`src/rtl/elevator_scheduler_pkg.sv`:
```
`default_nettype none
// ---------------------------------------------------------------------------
// Module   : elevator_scheduler_pkg
// Purpose  : Shared constants for the elevator scheduler.
//            - Direction codes (STOP/UP/DOWN/UPDOWN).
//            - Door state codes and lamp levels.
//            - Floor bounds.
//            - FSM state encodings.
//            - A direction-reversal helper.
// Ports    : none (package)
// Revision : 1.0 - initial release
// ---------------------------------------------------------------------------
package elevator_scheduler_pkg;

  // Direction codes: bit 1 = up, bit 0 = down.
  localparam logic [1:0] STOP   = 2'b00;
  localparam logic [1:0] UP     = 2'b10;
  localparam logic [1:0] DOWN   = 2'b01;
  localparam logic [1:0] UPDOWN = 2'b11;

  localparam logic OPEN  = 1'b1;
  localparam logic CLOSE = 1'b0;
  localparam logic ON    = 1'b1;
  localparam logic OFF   = 1'b0;

  localparam logic [2:0] MIN_FLOOR = 3'd1;
  localparam logic [2:0] MAX_FLOOR = 3'd7;

  // Scheduler FSM states
  localparam logic [1:0] IDLE      = 2'd0;
  localparam logic [1:0] DOOR_WAIT = 2'd1;
  localparam logic [1:0] MOVE      = 2'd2;
  localparam logic [1:0] ARRIVE    = 2'd3;

  function automatic logic [1:0] reverseDir(input logic [1:0] dir);
    case (dir)
      UP:      return DOWN;
      DOWN:    return UP;
      UPDOWN:  return STOP;
      default: return STOP;
    endcase
  endfunction

endpackage : elevator_scheduler_pkg
`default_nettype wire

```
`src/rtl/elevator_scheduler_request_bank.sv`:
```
`default_nettype none
// ---------------------------------------------------------------------------
// Module   : request_bank
// Purpose  : Hall-up, hall-down and car request latches. Each latch has
//            set-over-clear priority. The module also reduces the latched
//            requests relative to the current floor.
// Ports    : clk, reset (async, active-low)
//            upCall/downCall/carCall [7:1] : raw button inputs
//            floor [2:0], dir [1:0]        : car position and direction
//            doorClear : door open with the car at rest; clears per dir
//            carClear  : idle tick; clears the car button at this floor
//            upReq/downReq/carReq [7:1]    : latched requests
//            above/below : any request strictly above/below floor
//            atUp/atDown/atCar : request present at floor
// Revision : 1.0 - initial release
// ---------------------------------------------------------------------------
module request_bank
  import elevator_scheduler_pkg::*;
(
  input  logic       clk,
  input  logic       reset,
  input  logic [7:1] upCall,
  input  logic [7:1] downCall,
  input  logic [7:1] carCall,
  input  logic [2:0] floor,
  input  logic [1:0] dir,
  input  logic       doorClear,
  input  logic       carClear,
  output logic [7:1] upReq,
  output logic [7:1] downReq,
  output logic [7:1] carReq,
  output logic       above,
  output logic       below,
  output logic       atUp,
  output logic       atDown,
  output logic       atCar
);

  // No UP button exists at the top floor and no DOWN button at the bottom.
  localparam logic [7:1] c_UP_VALID   = 7'b0111111;
  localparam logic [7:1] c_DOWN_VALID = 7'b1111110;

  logic [7:1] w_here;
  logic [7:1] w_any;
  logic [7:1] w_clrUp;
  logic [7:1] w_clrDown;
  logic [7:1] w_clrCar;

  assign w_any = upReq | downReq | carReq;

  always_comb begin
    w_here = '0;
    above  = 1'b0;
    below  = 1'b0;
    for (int i = 1; i <= 7; i++) begin
      if (3'(i) == floor) w_here[i] = 1'b1;
      if (3'(i) > floor)  above = above | w_any[i];
      if (3'(i) < floor)  below = below | w_any[i];
    end
  end

  assign atUp   = |(upReq   & w_here);
  assign atDown = |(downReq & w_here);
  assign atCar  = |(carReq  & w_here);

  // With the door open, only the hall call matching the travel direction is
  // served; a stopped car (STOP) serves both hall calls.
  assign w_clrCar  = w_here & {7{doorClear | carClear}};
  assign w_clrUp   = w_here & {7{doorClear && (dir != DOWN)}};
  assign w_clrDown = w_here & {7{doorClear && (dir != UP)}};

  always_ff @(posedge clk or negedge reset) begin
    if (!reset) begin
      upReq   <= '0;
      downReq <= '0;
      carReq  <= '0;
    end else begin
      upReq   <= ((upReq   & ~w_clrUp)   | upCall)   & c_UP_VALID;
      downReq <= ((downReq & ~w_clrDown) | downCall) & c_DOWN_VALID;
      carReq  <= (carReq   & ~w_clrCar)  | carCall;
    end
  end

endmodule : request_bank
`default_nettype wire

```
`src/rtl/elevator_scheduler.sv`:
```
`default_nettype none
// ---------------------------------------------------------------------------
// Module   : elevator_scheduler
// Purpose  : SCAN scheduler for a 7-floor car. It latches calls, chooses the
//            travel direction, times floor-to-floor travel and holds
//            departure until the door controller reports the door closed.
// Ports    : clk, reset (async, active-low), enable (1-cycle tick)
//            upCall/downCall/carCall [7:1], openBtn, closeBtn
//            doorState (1 = OPEN)
//            currentFloor [2:0], currentDirection [1:0]
//            currentFloorButton [1:0] = {upReq[f], downReq[f]}
//            doorButton [9:1] = {openBtn, closeBtn, carReq}
//            moving, upReq/downReq/carReq [7:1]
// Revision : 1.0 - initial release
// ---------------------------------------------------------------------------
module elevator_scheduler
  import elevator_scheduler_pkg::*;
#(
  parameter int CLK_PER_FLOOR = 3,
  parameter int HOME_FLOOR    = 1
)(
  input  logic       clk,
  input  logic       reset,
  input  logic       enable,
  input  logic [7:1] upCall,
  input  logic [7:1] downCall,
  input  logic [7:1] carCall,
  input  logic       openBtn,
  input  logic       closeBtn,
  input  logic       doorState,
  output logic [2:0] currentFloor,
  output logic [1:0] currentDirection,
  output logic [1:0] currentFloorButton,
  output logic [9:1] doorButton,
  output logic       moving,
  output logic [7:1] upReq,
  output logic [7:1] downReq,
  output logic [7:1] carReq
);

  localparam int             c_CW     = $clog2(CLK_PER_FLOOR + 1);
  localparam logic [c_CW-1:0] c_TRAVEL = c_CW'(CLK_PER_FLOOR);
  localparam logic [c_CW-1:0] c_ONE    = c_CW'(1);
  localparam logic [2:0]      c_HOME   = 3'(HOME_FLOOR);

  logic [1:0]      r_state;
  logic [1:0]      r_dir;
  logic [2:0]      r_floor;
  logic [c_CW-1:0] r_travel;
  logic [1:0]      r_dwell;

  logic w_above;
  logic w_below;
  logic w_atUp;
  logic w_atDown;
  logic w_atCar;
  logic w_ahead;
  logic w_behind;
  logic w_hallInDir;
  logic w_hallOpp;
  logic w_atLimit;
  logic w_doorClear;
  logic w_carClear;

  assign moving      = (r_state == MOVE) ? ON : OFF;
  assign w_doorClear = (doorState == OPEN) && !moving;
  // An idle car never opens its door for its own floor's car button,
  // so that button is dropped on the idle tick.
  assign w_carClear  = enable && (r_state == IDLE);

  request_bank u_requestBank (
    .clk       (clk),
    .reset     (reset),
    .upCall    (upCall),
    .downCall  (downCall),
    .carCall   (carCall),
    .floor     (r_floor),
    .dir       (r_dir),
    .doorClear (w_doorClear),
    .carClear  (w_carClear),
    .upReq     (upReq),
    .downReq   (downReq),
    .carReq    (carReq),
    .above     (w_above),
    .below     (w_below),
    .atUp      (w_atUp),
    .atDown    (w_atDown),
    .atCar     (w_atCar)
  );

  assign w_ahead     = (r_dir == UP) ? w_above : (r_dir == DOWN) ? w_below : 1'b0;
  assign w_behind    = (r_dir == UP) ? w_below : (r_dir == DOWN) ? w_above : 1'b0;
  assign w_hallInDir = ((r_dir == UP) && w_atUp) || ((r_dir == DOWN) && w_atDown);
  assign w_hallOpp   = ((r_dir == UP) && w_atDown) || ((r_dir == DOWN) && w_atUp);
  // At the shaft ends the sweep must resolve, even if a stop is due there.
  assign w_atLimit   = ((r_dir == UP) && (r_floor == MAX_FLOOR)) ||
                       ((r_dir == DOWN) && (r_floor == MIN_FLOOR));

  always_ff @(posedge clk or negedge reset) begin
    if (!reset) begin
      r_state  <= IDLE;
      r_dir    <= STOP;
      r_floor  <= c_HOME;
      r_travel <= '0;
      r_dwell  <= '0;
    end else if (enable) begin
      case (r_state)
        IDLE: begin
          // A hall call here is served by the door controller in place.
          if (!(w_atUp || w_atDown)) begin
            if (w_above) begin
              r_dir   <= UP;
              r_dwell <= '0;
              r_state <= DOOR_WAIT;
            end else if (w_below) begin
              r_dir   <= DOWN;
              r_dwell <= '0;
              r_state <= DOOR_WAIT;
            end
          end
        end

        DOOR_WAIT: begin
          if ((r_dwell >= 2'd2) && (doorState == CLOSE)) begin
            if (w_ahead) begin
              r_travel <= c_TRAVEL;
              r_state  <= MOVE;
            end else if (w_behind) begin
              r_dir   <= reverseDir(r_dir);
              r_dwell <= '0;
            end else begin
              r_dir   <= STOP;
              r_state <= IDLE;
            end
          end else if (r_dwell < 2'd2) begin
            r_dwell <= r_dwell + 2'd1;
          end
        end

        MOVE: begin
          // Arrive on the tick that would take the counter to zero, so the
          // car spends exactly CLK_PER_FLOOR ticks in MOVE.
          if (r_travel <= c_ONE) begin
            r_travel <= '0;
            r_floor  <= (r_dir == UP) ? r_floor + 3'd1 : r_floor - 3'd1;
            r_state  <= ARRIVE;
          end else begin
            r_travel <= r_travel - c_ONE;
          end
        end

        ARRIVE: begin
          if (!w_atLimit && (w_atCar || w_hallInDir)) begin
            r_dwell <= '0;
            r_state <= DOOR_WAIT;
          end else if (w_ahead) begin
            r_travel <= c_TRAVEL;
            r_state  <= MOVE;
          end else begin
            r_dir   <= w_hallOpp ? reverseDir(r_dir) : STOP;
            r_dwell <= '0;
            r_state <= DOOR_WAIT;
          end
        end

        default: r_state <= IDLE;
      endcase
    end
  end

  assign currentFloor       = r_floor;
  assign currentDirection   = r_dir;
  assign currentFloorButton = {w_atUp, w_atDown};
  assign doorButton         = {openBtn, closeBtn, carReq};

endmodule : elevator_scheduler
`default_nettype wire

```
`config.mk`:
```
export PLATFORM = asap7
export DESIGN_NAME = elevator_scheduler
export DESIGN_NICKNAME = d
export VERILOG_FILES = /design/src/rtl/elevator_scheduler_pkg.sv /design/src/rtl/elevator_scheduler_request_bank.sv /design/src/rtl/elevator_scheduler.sv
export SDC_FILE = /design/constraint.sdc
export NUM_CORES = 1
export LEC_CHECK = 0
export BUFFER_PORTS_ARGS = -buffer_cell BUFx2_ASAP7_75t_R
export CORE_AREA = 1 1 9.7 9.9
export CORNER = BC
export CTS_BUF_LIST = BUFx8_ASAP7_75t_R
export DETAILED_ROUTE_END_ITERATION = 8
export DIE_AREA = 0 0 10.7 10.9
export GPL_ROUTABILITY_DRIVEN = 0
export GPL_TIMING_DRIVEN = 0
export PLACE_DENSITY = 0.69
export RECOVER_POWER = 50
export REMOVE_ABC_BUFFERS = 1
export SYNTH_ARGS = -nofsm -noshare
export SYNTH_HDL_FRONTEND = slang
export SYNTH_SLANG_ARGS = --single-unit
```
`constraint.sdc`:
```
# times in ps, capacitances in fF
create_clock -name clk -period 380 [get_ports clk]
set_clock_uncertainty 10 [all_clocks]
set_input_delay 38 -clock clk [delete_from_list [all_inputs] [get_ports clk]]
set_output_delay 38 -clock clk [all_outputs]
set_load 0.5 [all_outputs]
```
# --- After elaboration in Yosys (flattened, before gate mapping) ---
# Index checks and enable logic that the tools add are counted.
classes:
  eq_ne: 28
  order_cmp: 16
  n_reduce_logical: 30
  bitwise: 30
  n_addsub: 4
  muxes: 61
op_table:
  columns: ["operator", "n"]
  rows:
  - ["$mux W2", 30]
  - ["$and A7 B7 Y7", 6]
  - ["$mux W1", 25]
  - ["$or A7 B7 Y7", 3]
  - ["$reduce_or A7 Y1", 3]
  - ["$ne A3 B3 Y1 const B", 6]
  - ["$pmux W2 S3", 3]
  - ["$reduce_and A8 Y1", 2]
  - ["$not A7 Y7", 2]
  - ["$and A6 B6 Y6", 2]
  - ["$eq A3 B3 Y1 const A", 4]
  - ["$gt A3 B3 Y1 const A", 4]
  - ["$logic_and A1 B1 Y1", 12]
  - ["$ne A2 B2 Y1 const B", 6]
  - ["$or A1 B1 Y1", 12]
  - ["$lt A3 B3 Y1 const A", 3]
  - ["$pmux W2 S4", 1]
  - ["$and A6 B7 Y7", 1]
  - ["$or A6 B7 Y7", 1]
  - ["$eq A2 B2 Y1 const B", 3]
  - ["$eq A2 B3 Y1 const A", 2]
  - ["$gt A2 B3 Y1 const A", 2]
  - ["$lt A2 B3 Y1 const A", 2]
  - ["$not A6 Y6", 1]
  - ["other kinds (25)", 33]
totals:
  output_inout_bits: 38
  regBits: 30
  input_bits: 27
  word_cells: 177

# --- Longest topological paths before layout ---
# Gate-level depths: netlist (run 1).
logic_depth:
  ltp_word: 21
  ltp_mapped: 10
  depth_no_buf: 8

# --- Hierarchy ---
# Synthesis (run 1) repeated with hierarchy kept, for this count alone.
unflattened:
  cells_unflattened: 253
  hier_area_um2: 30.603
by_module_without_submodules:
  columns: ["module", "area_per_inst_um2", "instances", "cells_each", "seq_area_each_um2"]
  rows:
  - ["request_bank", 17.365, 1, 140, 7.203]
  - ["elevator_scheduler", 13.239, 1, 113, 4.170]

# --- Worst setup path after synthesis (run 1) ---
# No wires, ideal clock.
synth_path:
  path_type: "reg2reg"
  start: "register r_floor[0] (netlist: currentFloor[0])"
  end: "register r_dwell[0]"
  required_ps: 355.4
  path_buffers: 1
  slack_ps: 126.2
  period_less_slack_ps: 253.8
  stages_incl_launch_ff: 10
  setup_time_ps: 14.6
  arrival_time_ps: 229.2
  path_cell_list: "DFFASRHQNx1 -> BUFx6f -> NAND2x1 -> OA222x2 -> OR2x2 -> AND3x4 -> OR4x1 -> AND4x2 -> AND3x1 -> AO21x2"
synth_between:
  elab_chain_len: 18
  word_cells_on_any_way: 83
  classes_between: "order compare (13); eq/ne (14); mux (28); bitwise (14); reduce/logical (14)"
synth_rtl:
  columns: ["element", "line", "rtl"]
  rows:
  - ["start, declared", "elevator_scheduler.sv:48", "logic [2:0] r_floor;"]
  - ["start signal, assigned", "elevator_scheduler.sv:103", "r_floor <= c_HOME;"]
  - ["start signal, assigned", "elevator_scheduler.sv:145", "r_floor <= (r_dir == UP) ? r_floor + 3'd1 : r_floor - 3'd1;"]
  - ["$gt A1 B3 Y1", "elevator_scheduler_request_bank.sv:57", "if (3'(i) > floor) above = above | w_any[i];"]
  - ["$mux W1", "elevator_scheduler_request_bank.sv:57", null]
  - ["$or A1 B1 Y1", "elevator_scheduler_request_bank.sv:57", null]
  - ["$mux W1", "elevator_scheduler_request_bank.sv:57", null]
  - ["$or A1 B1 Y1", "elevator_scheduler_request_bank.sv:57", null]
  - ["$mux W1", "elevator_scheduler_request_bank.sv:57", null]
  - ["$or A1 B1 Y1", "elevator_scheduler_request_bank.sv:57", null]
  - ["$mux W1", "elevator_scheduler_request_bank.sv:57", null]
  - ["$or A1 B1 Y1", "elevator_scheduler_request_bank.sv:57", null]
  - ["$mux W1", "elevator_scheduler_request_bank.sv:57", null]
  - ["$or A1 B1 Y1", "elevator_scheduler_request_bank.sv:57", null]
  - ["$mux W1", "elevator_scheduler_request_bank.sv:57", null]
  - ["$or A1 B1 Y1", "elevator_scheduler_request_bank.sv:57", null]
  - ["$mux W1", "elevator_scheduler_request_bank.sv:57", null]
  - ["$mux W1 (2 in a row)", "elevator_scheduler.sv:92", "assign w_behind = (r_dir == UP) ? w_below : (r_dir == DOWN) ? w_above : 1'b0;"]
  - ["$ne A3 B3 Y1 (no line)", null, null]
  - ["$reduce_and A8 Y1 (no line)", null, null]
  - ["end signal, assigned", "elevator_scheduler.sv:136", "r_dwell <= r_dwell + 2'd1;"]
  - ["end, declared", "elevator_scheduler.sv:50", "logic [1:0] r_dwell;"]
# Several ways; a longest one is shown, not always the timed one. The select of a mux whose other input is x is not followed.
# A chain may end at the register's enable or synchronous reset.

# --- Worst setup path in the final report (run 1) ---
layout_path:
  start: "register r_floor[1] (netlist: currentFloor[1])"
  end: "register r_dwell[0]"
# The elaborated chain is that of the path after synthesis.

==> impl_metrics.tcl, run 1 <==
set metrics [dict create \
    design_area_sq_um 39.3 \
    drtIter0Drc 59 \
    yosysSeqAreaShare 0.344 \
    root_buffer "BUFx8" \
    start_kind "register" \
    ys_seq_elements 30 \
    core_area_sq_um 74.6 \
    grt_pass1_wl_um 1140 \
    synthCells 270 \
    hold_viol_final 0 \
    final_layout_size_suffix_gt1_frac 0.330 \
    wire_per_inst_um 1.81 \
    synthArstFlopShare 1.00 \
    worstMarginPinSlew_ps 147 \
    grt_pass1_vias 2394 \
    cts_setup_buffers 0 \
    end_kind "register" \
    clkPwrFrac 0.135 \
    synthFlopType "DFFASRHQNx1" \
    core.rowCount 32 \
    ios 65 \
    viasPerCell 6.60 \
    relSlewSlack 0.541 \
    n_fill_cell 427 \
    grtUsageTotal 0.0770 \
    internal-power_uw 487 \
    post_cts_resized 0 \
    setup_ws_ps 58.9 \
    p_sw_uw 380 \
    cts.sinks 30 \
    fin_setup_tns_ps 0 \
    ant_nets 0 \
    overflow 0 \
    yosys-top-cells-count "37 x AO21x1, 33 x NAND2x1, 30 x DFFASRHQNx1" \
    path_max_fanout 21 \
    die-area_sq_um 117 \
    vias 2661 \
    synthesis.area_sq_um 33.1 \
    grt_max_degree 31 \
    finalSetupViolCount 0 \
    fp.dieH_um 10.9 \
    area_delta_synth_final_pct 18.8 \
    yosysWarningCount 1 \
    cts_buffers 5 \
    synth_top_cell_area_share 0.344 \
    powerDensity_nw_per_um2 22100 \
    leakagePower_uw 0.0236 \
    p_sw_frac 0.439 \
    port_buffers 56 \
    rsz0062_at_grt "no" \
    min_period_ps 321 \
    diodes 0 \
    clkTransAtPathRegs_ps 11 \
    yosysMostFrequentCell "AO21x1" \
    hold_path_class "in2reg" \
    peakVddDrop_mv 4.28 \
    status "finished, final reports clean" \
    avgSynthCellArea_sq_um 0.123 \
    hpwl_um 566 \
    synth_top_cell_by_area "DFFASRHQNx1" \
    first_pass_iters 4 \
    drt-total-wl_um 730 \
    synth.distinct_cells 36 \
    clockBufferDepth 2 \
    start_util 0.443 \
    seq_power_share 0.268 \
    h-tree-depth 2 \
    pre_cts_slack_ps 65.5 \
    die_width_um 10.7 \
    fin_crit_sh 0.845 \
    drc_errors 0 \
    fmax_mhz 3110 \
    nNetsFinal 365 \
    worstSetupPathType "reg2reg" \
    arrival_ps 333 \
    p_comb_frac 0.597 \
    cts_tree "done" \
    worstPathRequired_ps 392 \
    cts_hold_buffers 0 \
    place_area_sq_um 38.2 \
    maxCapViolCount 0 \
    clock_latency_ps 36 \
    ys_top_cells_by_area "DFFASRHQNx1 34%, AO21x1 9.8%, NAND2x1 8.7%, AND3x1 5.3%, BUFx2 4.2%" \
    drv_slew 0 \
]
worst paths after layout:
| check | startpoint | endpoint | slack (ps) | cells after the start |
|---|---|---|---|---|
| worst max-delay path | currentFloor[1]$_DFFE_PN0P_ | r_dwell[0]$_DFFE_PN0P_ | 59 | 8 |
| min in group asynchronous | reset | u_requestBank.downReq[4]$_DFF_PN0_ | 7 | 1 |
| worst min register to register | r_travel[0]$_DFFE_PN0P_ | r_travel[0]$_DFFE_PN0P_ | 34 | 1 |
| max in group asynchronous | reset | currentFloor[0]$_DFFE_PN1P_ | 307 | 1 |
| worst min-delay path | carCall[7] | u_requestBank.carReq[7]$_DFF_PN0_ | 3 | 2 |
| worst max register to register | currentFloor[1]$_DFFE_PN0P_ | r_dwell[0]$_DFFE_PN0P_ | 59 | 8 |
state kept, by name, summed over array words and instances (netlist names):
| register | count |
|---|---|
| u_requestBank.carReq | 7 |
| u_requestBank.downReq | 6 |
| u_requestBank.upReq | 6 |
| currentFloor | 3 |
| currentDirection | 2 |
| r_dwell | 2 |
| r_state | 2 |
| r_travel | 2 |
cells in the final DEF (no fill, tap or decap), types with 3 or more instances in the layout:
cell and count:
BUFx2 56, AO21x1 37, NAND2x1 33, INVx1 30, DFFASRHQNx1 30, TIEHIx1 30, AND3x1 20, AND2x2 15
OR3x1 12, OA21x2 7, NOR2x1 6, BUFx8 6, OR4x1 5, INVx2 4, OR2x2 4, OA211x2 4
AOI21x1 4, XNOR2x2 4, AND4x1 3, OA222x2 3, AO32x1 3, OAI21x1 3, AOI22x1 3
stage by stage:
step           utilization  power (uW)  hold WS [ps]  instances
2_1_floorplan            -         650          2.21        275
3_3_place_gp         0.511         746          33.1        395
3_5_place_dp         0.511         750          33.1        395
4_1_cts              0.527         867          2.70        403
5_1_grt              0.527         898          2.21        403
6_report             0.527         867          2.75        403
per-layer routing:
layer | up-vias | wire, um | track usage
M2 | 1427 | 270 | 0.178
M7 | - | 0 | 0
M5 | 2 | 35 | 0.0294
M6 | 0 | 0 | 0.000569
M1 | 1010 | - | -
M3 | 181 | 338 | 0.142
M4 | 41 | 85 | 0.0291
critical path: stages, from the launching register on:
cell,delay (ps)
DFFASRHQNx1,93
NAND2x1,45
OA222x2,38
OR2x2,18
AO31x2,18
OR5x1,15
AND4x2,32
AND3x1,20
AO21x2,12
area by class of cell:
class | instances | area [sq um] | area share
clock buffer | 6 | 1.05 | 0.0267
clock inverter | 2 | 0.102 | 0.00260
inverter | 34 | 1.59 | 0.0404
multi-input combinational | 179 | 17.8 | 0.454
sequential | 30 | 11.4 | 0.289
tap | 64 | 1.87 | 0.0475
tie | 32 | 1.40 | 0.0356
timing repair buffer | 56 | 4.08 | 0.104
power by group through the flow:
stage	Sequential (uW)	Clock (uW)	Combinational, uW
2_1_floorplan	224	0	426
3_3_place_gp	234	0	513
3_5_place_dp	234	0	516
4_1_cts	232	118	517
5_1_grt	236	121	541
6_report	232	117	518
cell families (layout without fill, tap and decap cells):
kind of cell    Yosys count  in the layout  share of synthesized area
other cells               2             32                    0.00264
flops                    30             30                      0.344
xor+xnor                  4              4                     0.0194
compound gates           70             70                      0.227
simple gates            105            105                      0.293
buf+inv                  59             98                      0.115
(Power assumes the default switching activity.)
==> run 2: changes to the inputs <==
clock period = 330 ps   (was 380 ps; I/O delays follow)
==> run 2 against run 1 <==
Sequential power increased by 16%. Worst setup slack got worse by 50 ps. Design area increased by 3.5%. Via count increased by 3.5%. Power increased by 16%. Wire length increased by 2.2%. Largest power group unchanged.
==> impl_metrics.tcl, run 2 (synthesis gave the netlist of run 1 again) <==
set metrics [dict create \
    nNetsFinal 384 \
    clockBufferDepth 2 \
    max_stage_delay_ps 94 \
    n_fill_cell 418 \
    start_kind "register" \
    fmax_mhz 3120 \
    crit_buf_inv 0 \
    cts_buffers 5 \
    m4WireLength_um 84 \
    final_common_cell "BUFx2" \
    core_area_sq_um 74.6 \
    cts.sinks 30 \
    grt_pass1_vias 2491 \
    die-area_sq_um 117 \
    drtIter0Drc 61 \
    overflow 0 \
    drt-total-wl_um 746 \
    reg2reg_setup_slack_ps 9 \
    powerDensity_nw_per_um2 24700 \
    final_layout_size_suffix_gt1_frac 0.366 \
    fp.dieH_um 10.9 \
    grt_max_degree 31 \
    crit_family "simple AND/OR/NAND/NOR gates" \
    arrival_ps 333 \
    cts_tree "done" \
    diodes 0 \
    min_period_ps 321 \
    grt_pass1_wl_um 1180 \
    top_register "u_requestBank.carReq" \
    start_util 0.443 \
    clkTransAtPathRegs_ps 11 \
    crit_cells 8 \
    path_max_fanout 21 \
    first_pass_iters 5 \
    vias 2754 \
    finalSetupViolCount 0 \
    worstPathRequired_ps 342 \
    critPathCapture "r_dwell[0]$_DFFE_PN0P_" \
    worstSetupPathType "reg2reg" \
    drc_errors 0 \
    root_buffer "BUFx8" \
    r2r_end "r_dwell[0]$_DFFE_PN0P_" \
    crit_chain "NAND2x1 -> OA222x2 -> OR2x2 -> AO31x2 -> OR5x1 -> AND4x2 -> AND3x1 -> AO21x2" \
    port_buffers 56 \
    peakVddDrop_mv 4.91 \
    register_area_sq_um 11.4 \
    fin_crit_sh 0.973 \
    ant_nets 0 \
    relSlewSlack 0.548 \
    grtUsageTotal 0.0794 \
    worstMarginPinSlew_ps 145 \
    wl_m3_um 354 \
    whs_ps 0.807 \
    maxCapViolCount 0 \
    largest_reg_flops 7 \
    fin_setup_tns_ps 0 \
    wire_per_inst_um 1.77 \
    crit_path_top_delay_cell "DFFASRHQNx1" \
    status "finished, final reports clean" \
    core.rowCount 32 \
    pre_cts_slack_ps 15.5 \
    reg2reg_from "currentFloor[1]$_DFFE_PN0P_" \
    hpwl_um 566 \
    crit_path_start "currentFloor[1]$_DFFE_PN0P_" \
    area_delta_synth_final_pct 23.0 \
    end_kind "register" \
    design_area_sq_um 40.7 \
    drv_slew 0 \
    hold_viol_final 0 \
    fin_util 0.545 \
    ios 65 \
    leakagePower_uw 0.0244 \
    setup_ws_ps 9.07 \
    r2r_cells 8 \
    hold_path_class "in2async" \
    viasPerCell 6.53 \
    multi_input_area_sq_um 17.8 \
    clock_latency_ps 36 \
    die_width_um 10.7 \
    reg.largest.list "u_requestBank.carReq x7, u_requestBank.downReq x6, u_requestBank.upReq x6" \
    wl_m2_um 273 \
    layout_common_cells "75 x BUFx2, 37 x AO21x1, 33 x NAND2x1" \
    h-tree-depth 2 \
    rsz0062_at_grt "no" \
    place_area_sq_um 38.2 \
]
run 2: cell type report:
type                            instances  area share
Clock buffer                            6      0.0258
Clock inverter                          2     0.00251
Inverter                               34      0.0391
Multi-Input combinational cell        179       0.439
Sequential cell                        30       0.279
Tap cell                               64      0.0459
Tie cell                               32      0.0344
Timing Repair Buffer                   75       0.134
run 2: power breakdown:
part           internal (uW)  switching (uW)  total, uW
Clock                   83.5            51.4        135
Sequential               185            83.2        268
Combinational            296             306        602
run 2: worst reg2reg max path: stages, from the launching register on:
cell and delay (ps):
DFFASRHQNx1 94, NAND2x1 49, OA222x2 39, OR2x2 19
AO31x2 18, OR5x1 16, AND4x2 32, AND3x1 20
AO21x2 12
run 2: layer usage:
layer / GRT usage / part of all wire / vias to the layer above
M1: - / - / 1048
M2: 0.179 / 0.37 / 1470
M3: 0.153 / 0.47 / 193
M4: 0.0283 / 0.11 / 41
M5: 0.0280 / 0.044 / 2
M6: 0.000569 / 0 / 0
M7: 0 / 0 / -
run 2: what timing repair did:
action	in CTS	in global routing
hold buffers	19	0
setup endpoints to repair	0	0
gates resized for setup	0	0
setup buffers	0	0
endpoints found under the hold margin	19	0
run 2: worst min-delay path by stage:
stage | to | depth (start not counted)
6_report | u_requestBank.upReq[4]$_DFF_PN0_ | 1
5_1_grt | u_requestBank.upReq[4]$_DFF_PN0_ | 1
4_1_cts | u_requestBank.upReq[4]$_DFF_PN0_ | 1
3_5_place_dp | r_travel[0]$_DFFE_PN0P_ | 1
3_3_place_gp | r_travel[0]$_DFFE_PN0P_ | 1
2_1_floorplan | currentFloor[0]$_DFFE_PN1P_ | 0
run 2: metrics by stage:
step,std cells,total power (uW)
floorplan,275,749
global placement,395,859
detailed placement,395,864
CTS,422,1000
global route,422,1040
finish,422,1010
==> run 3: changes to the inputs <==
ABC_CLOCK_PERIOD_IN_PS = 330   (was not set)
CTS_BUF_LIST = not set   (was BUFx8_ASAP7_75t_R)
==> run 3 against run 2 <==
Via count rose by 1.8%. Clock-buffer cell count is 2 higher. Non-clock buffer count up 1. Global-route usage rose by 0.10 points. Combinational power about the same. Cell count rose by 0.24%. Critical path depth unchanged. Power is 2.9% lower. Critical endpoint unchanged. Largest cell class unchanged. Largest power group unchanged.
==> impl_metrics.tcl, run 3 (synthesis gave the netlist of run 1 again) <==
set metrics [dict create \
    status "finished, final reports clean" \
    overflow 0 \
    core_area_sq_um 74.6 \
    final_common_cell "BUFx2" \
    die_width_um 10.7 \
    whs_ps 5.48 \
    pre_cts_slack_ps 15.5 \
    crit_buf_inv 0 \
    relSlewSlack 0.548 \
    vias 2804 \
    drtIter0Drc 52 \
    crit_path_top_delay_cell "DFFASRHQNx1" \
    cts.sinks 30 \
    worstPathRequired_ps 345 \
    clockBufferDepth 2 \
    grt_pass1_vias 2520 \
    worstSetupPathType "reg2reg" \
    reg.largest.list "u_requestBank.carReq x7, u_requestBank.downReq x6, u_requestBank.upReq x6" \
    cts_buffers 5 \
    worstMarginPinSlew_ps 145 \
    largest_reg_flops 7 \
    port_buffers 56 \
    arrival_ps 338 \
    top_register "u_requestBank.carReq" \
    cts_setup_buffers 0 \
    fmax_mhz 3090 \
    area_delta_synth_final_pct 22.2 \
    maxCapViolCount 0 \
    clkTransAtPathRegs_ps 23 \
    layout_common_cells "82 x BUFx2, 37 x AO21x1, 33 x NAND2x1" \
    wire_per_inst_um 1.78 \
    viasPerCell 6.63 \
    powerDensity_nw_per_um2 24100 \
    path_max_fanout 21 \
    min_period_ps 324 \
    n_fill_cell 419 \
    ant_nets 0 \
    start_util 0.443 \
    peakVddDrop_mv 4.45 \
    fin_setup_tns_ps 0 \
    end_kind "register" \
    first_pass_iters 4 \
    crit_family "simple AND/OR/NAND/NOR gates" \
    die-area_sq_um 117 \
    core.rowCount 32 \
    final_layout_size_suffix_gt1_frac 0.370 \
    h-tree-depth 2 \
    start_kind "register" \
    hpwl_um 566 \
    drv_slew 0 \
    hold_path_class "in2reg" \
    ios 65 \
    rsz0062_at_grt "no" \
    placed_cells 395 \
    crit_chain "NAND2x1 -> OA222x2 -> OR2x2 -> AO31x2 -> OR5x1 -> AND4x2 -> AND3x1 -> AO21x2" \
    setup_ws_ps 6.09 \
    drt-total-wl_um 751 \
    register_area_sq_um 11.4 \
    leakagePower_uw 0.0242 \
    fin_crit_sh 0.982 \
    grt_max_degree 31 \
    multi_input_area_sq_um 17.8 \
    wl_m3_um 355 \
    cts_tree "done" \
    grt_pass1_wl_um 1190 \
    nNetsFinal 385 \
    hold_viol_final 0 \
    grtUsageTotal 0.0805 \
    drc_errors 0 \
    wl_m2_um 269 \
    max_stage_delay_ps 97 \
    clock_latency_ps 38 \
    finalSetupViolCount 0 \
    fin_util 0.542 \
    fp.dieH_um 10.9 \
    root_buffer "BUFx2" \
    diodes 0 \
    finalNonFillerCells 423 \
    m4WireLength_um 87 \
]
## run 3: changes by cell type in the layout (fill, tap and decap cells not counted)
cell	previous run	this run
BUFx12	0	1
INVx2	4	3
BUFx8	6	1
INVx1	30	29
BUFx2	75	82
## run 3: where the power goes
part           internal [uW]  switching (uW)  leakage [uW]
clock                   58.1            48.4      0.000641
combinational            297             306        0.0197
sequential               183            83.2       0.00379
total                    538             438        0.0242
## run 3: cell type report
class | instances | share of cell area
tie cells | 32 | 0.0346
flip-flops and latches | 30 | 0.281
repair buffers | 76 | 0.137
well taps | 64 | 0.0461
inverters | 34 | 0.0393
multi-input cells | 179 | 0.441
clock buffers | 8 | 0.0209
## run 3: per-layer routing
metal	up-vias	track usage
M7	-	0
M3	191	0.152
M4	43	0.0269
M1	1050	-
M5	2	0.0329
M6	0	0.000569
M2	1518	0.183
## run 3: worst paths after layout
check | slack (ps) | from | depth (start not counted) | to
min in group asynchronous | 7 | reset | 2 | u_requestBank.upReq[4]$_DFF_PN0_
hold / removal | 5 | carCall[4] | 3 | u_requestBank.carReq[4]$_DFF_PN0_
setup reg to reg | 6 | currentFloor[1]$_DFFE_PN0P_ | 8 | r_dwell[0]$_DFFE_PN0P_
hold reg to reg | 34 | r_travel[0]$_DFFE_PN0P_ | 1 | r_travel[0]$_DFFE_PN0P_
max in group asynchronous | 254 | reset | 2 | currentFloor[0]$_DFFE_PN1P_
setup / recovery | 6 | currentFloor[1]$_DFFE_PN0P_ | 8 | r_dwell[0]$_DFFE_PN0P_
## run 3: repair_timing
item | CTS | global route
hold buffers | 20 | 0
gates resized for setup | 0 | 0
endpoints found under the hold margin | 27 | 0
## run 3: worst min-delay path: stages
cell	delay [ps]
BUFx2	10
BUFx2	12
AO21x1	12
## run 3: per-stage QoR
stage	power (uW)	area [sq um]
after floorplan	749	32.2
final	976	40.5
after detailed placement	864	38.2
after global placement	859	38.2
after global routing	1010	40.5
after CTS	975	40.5
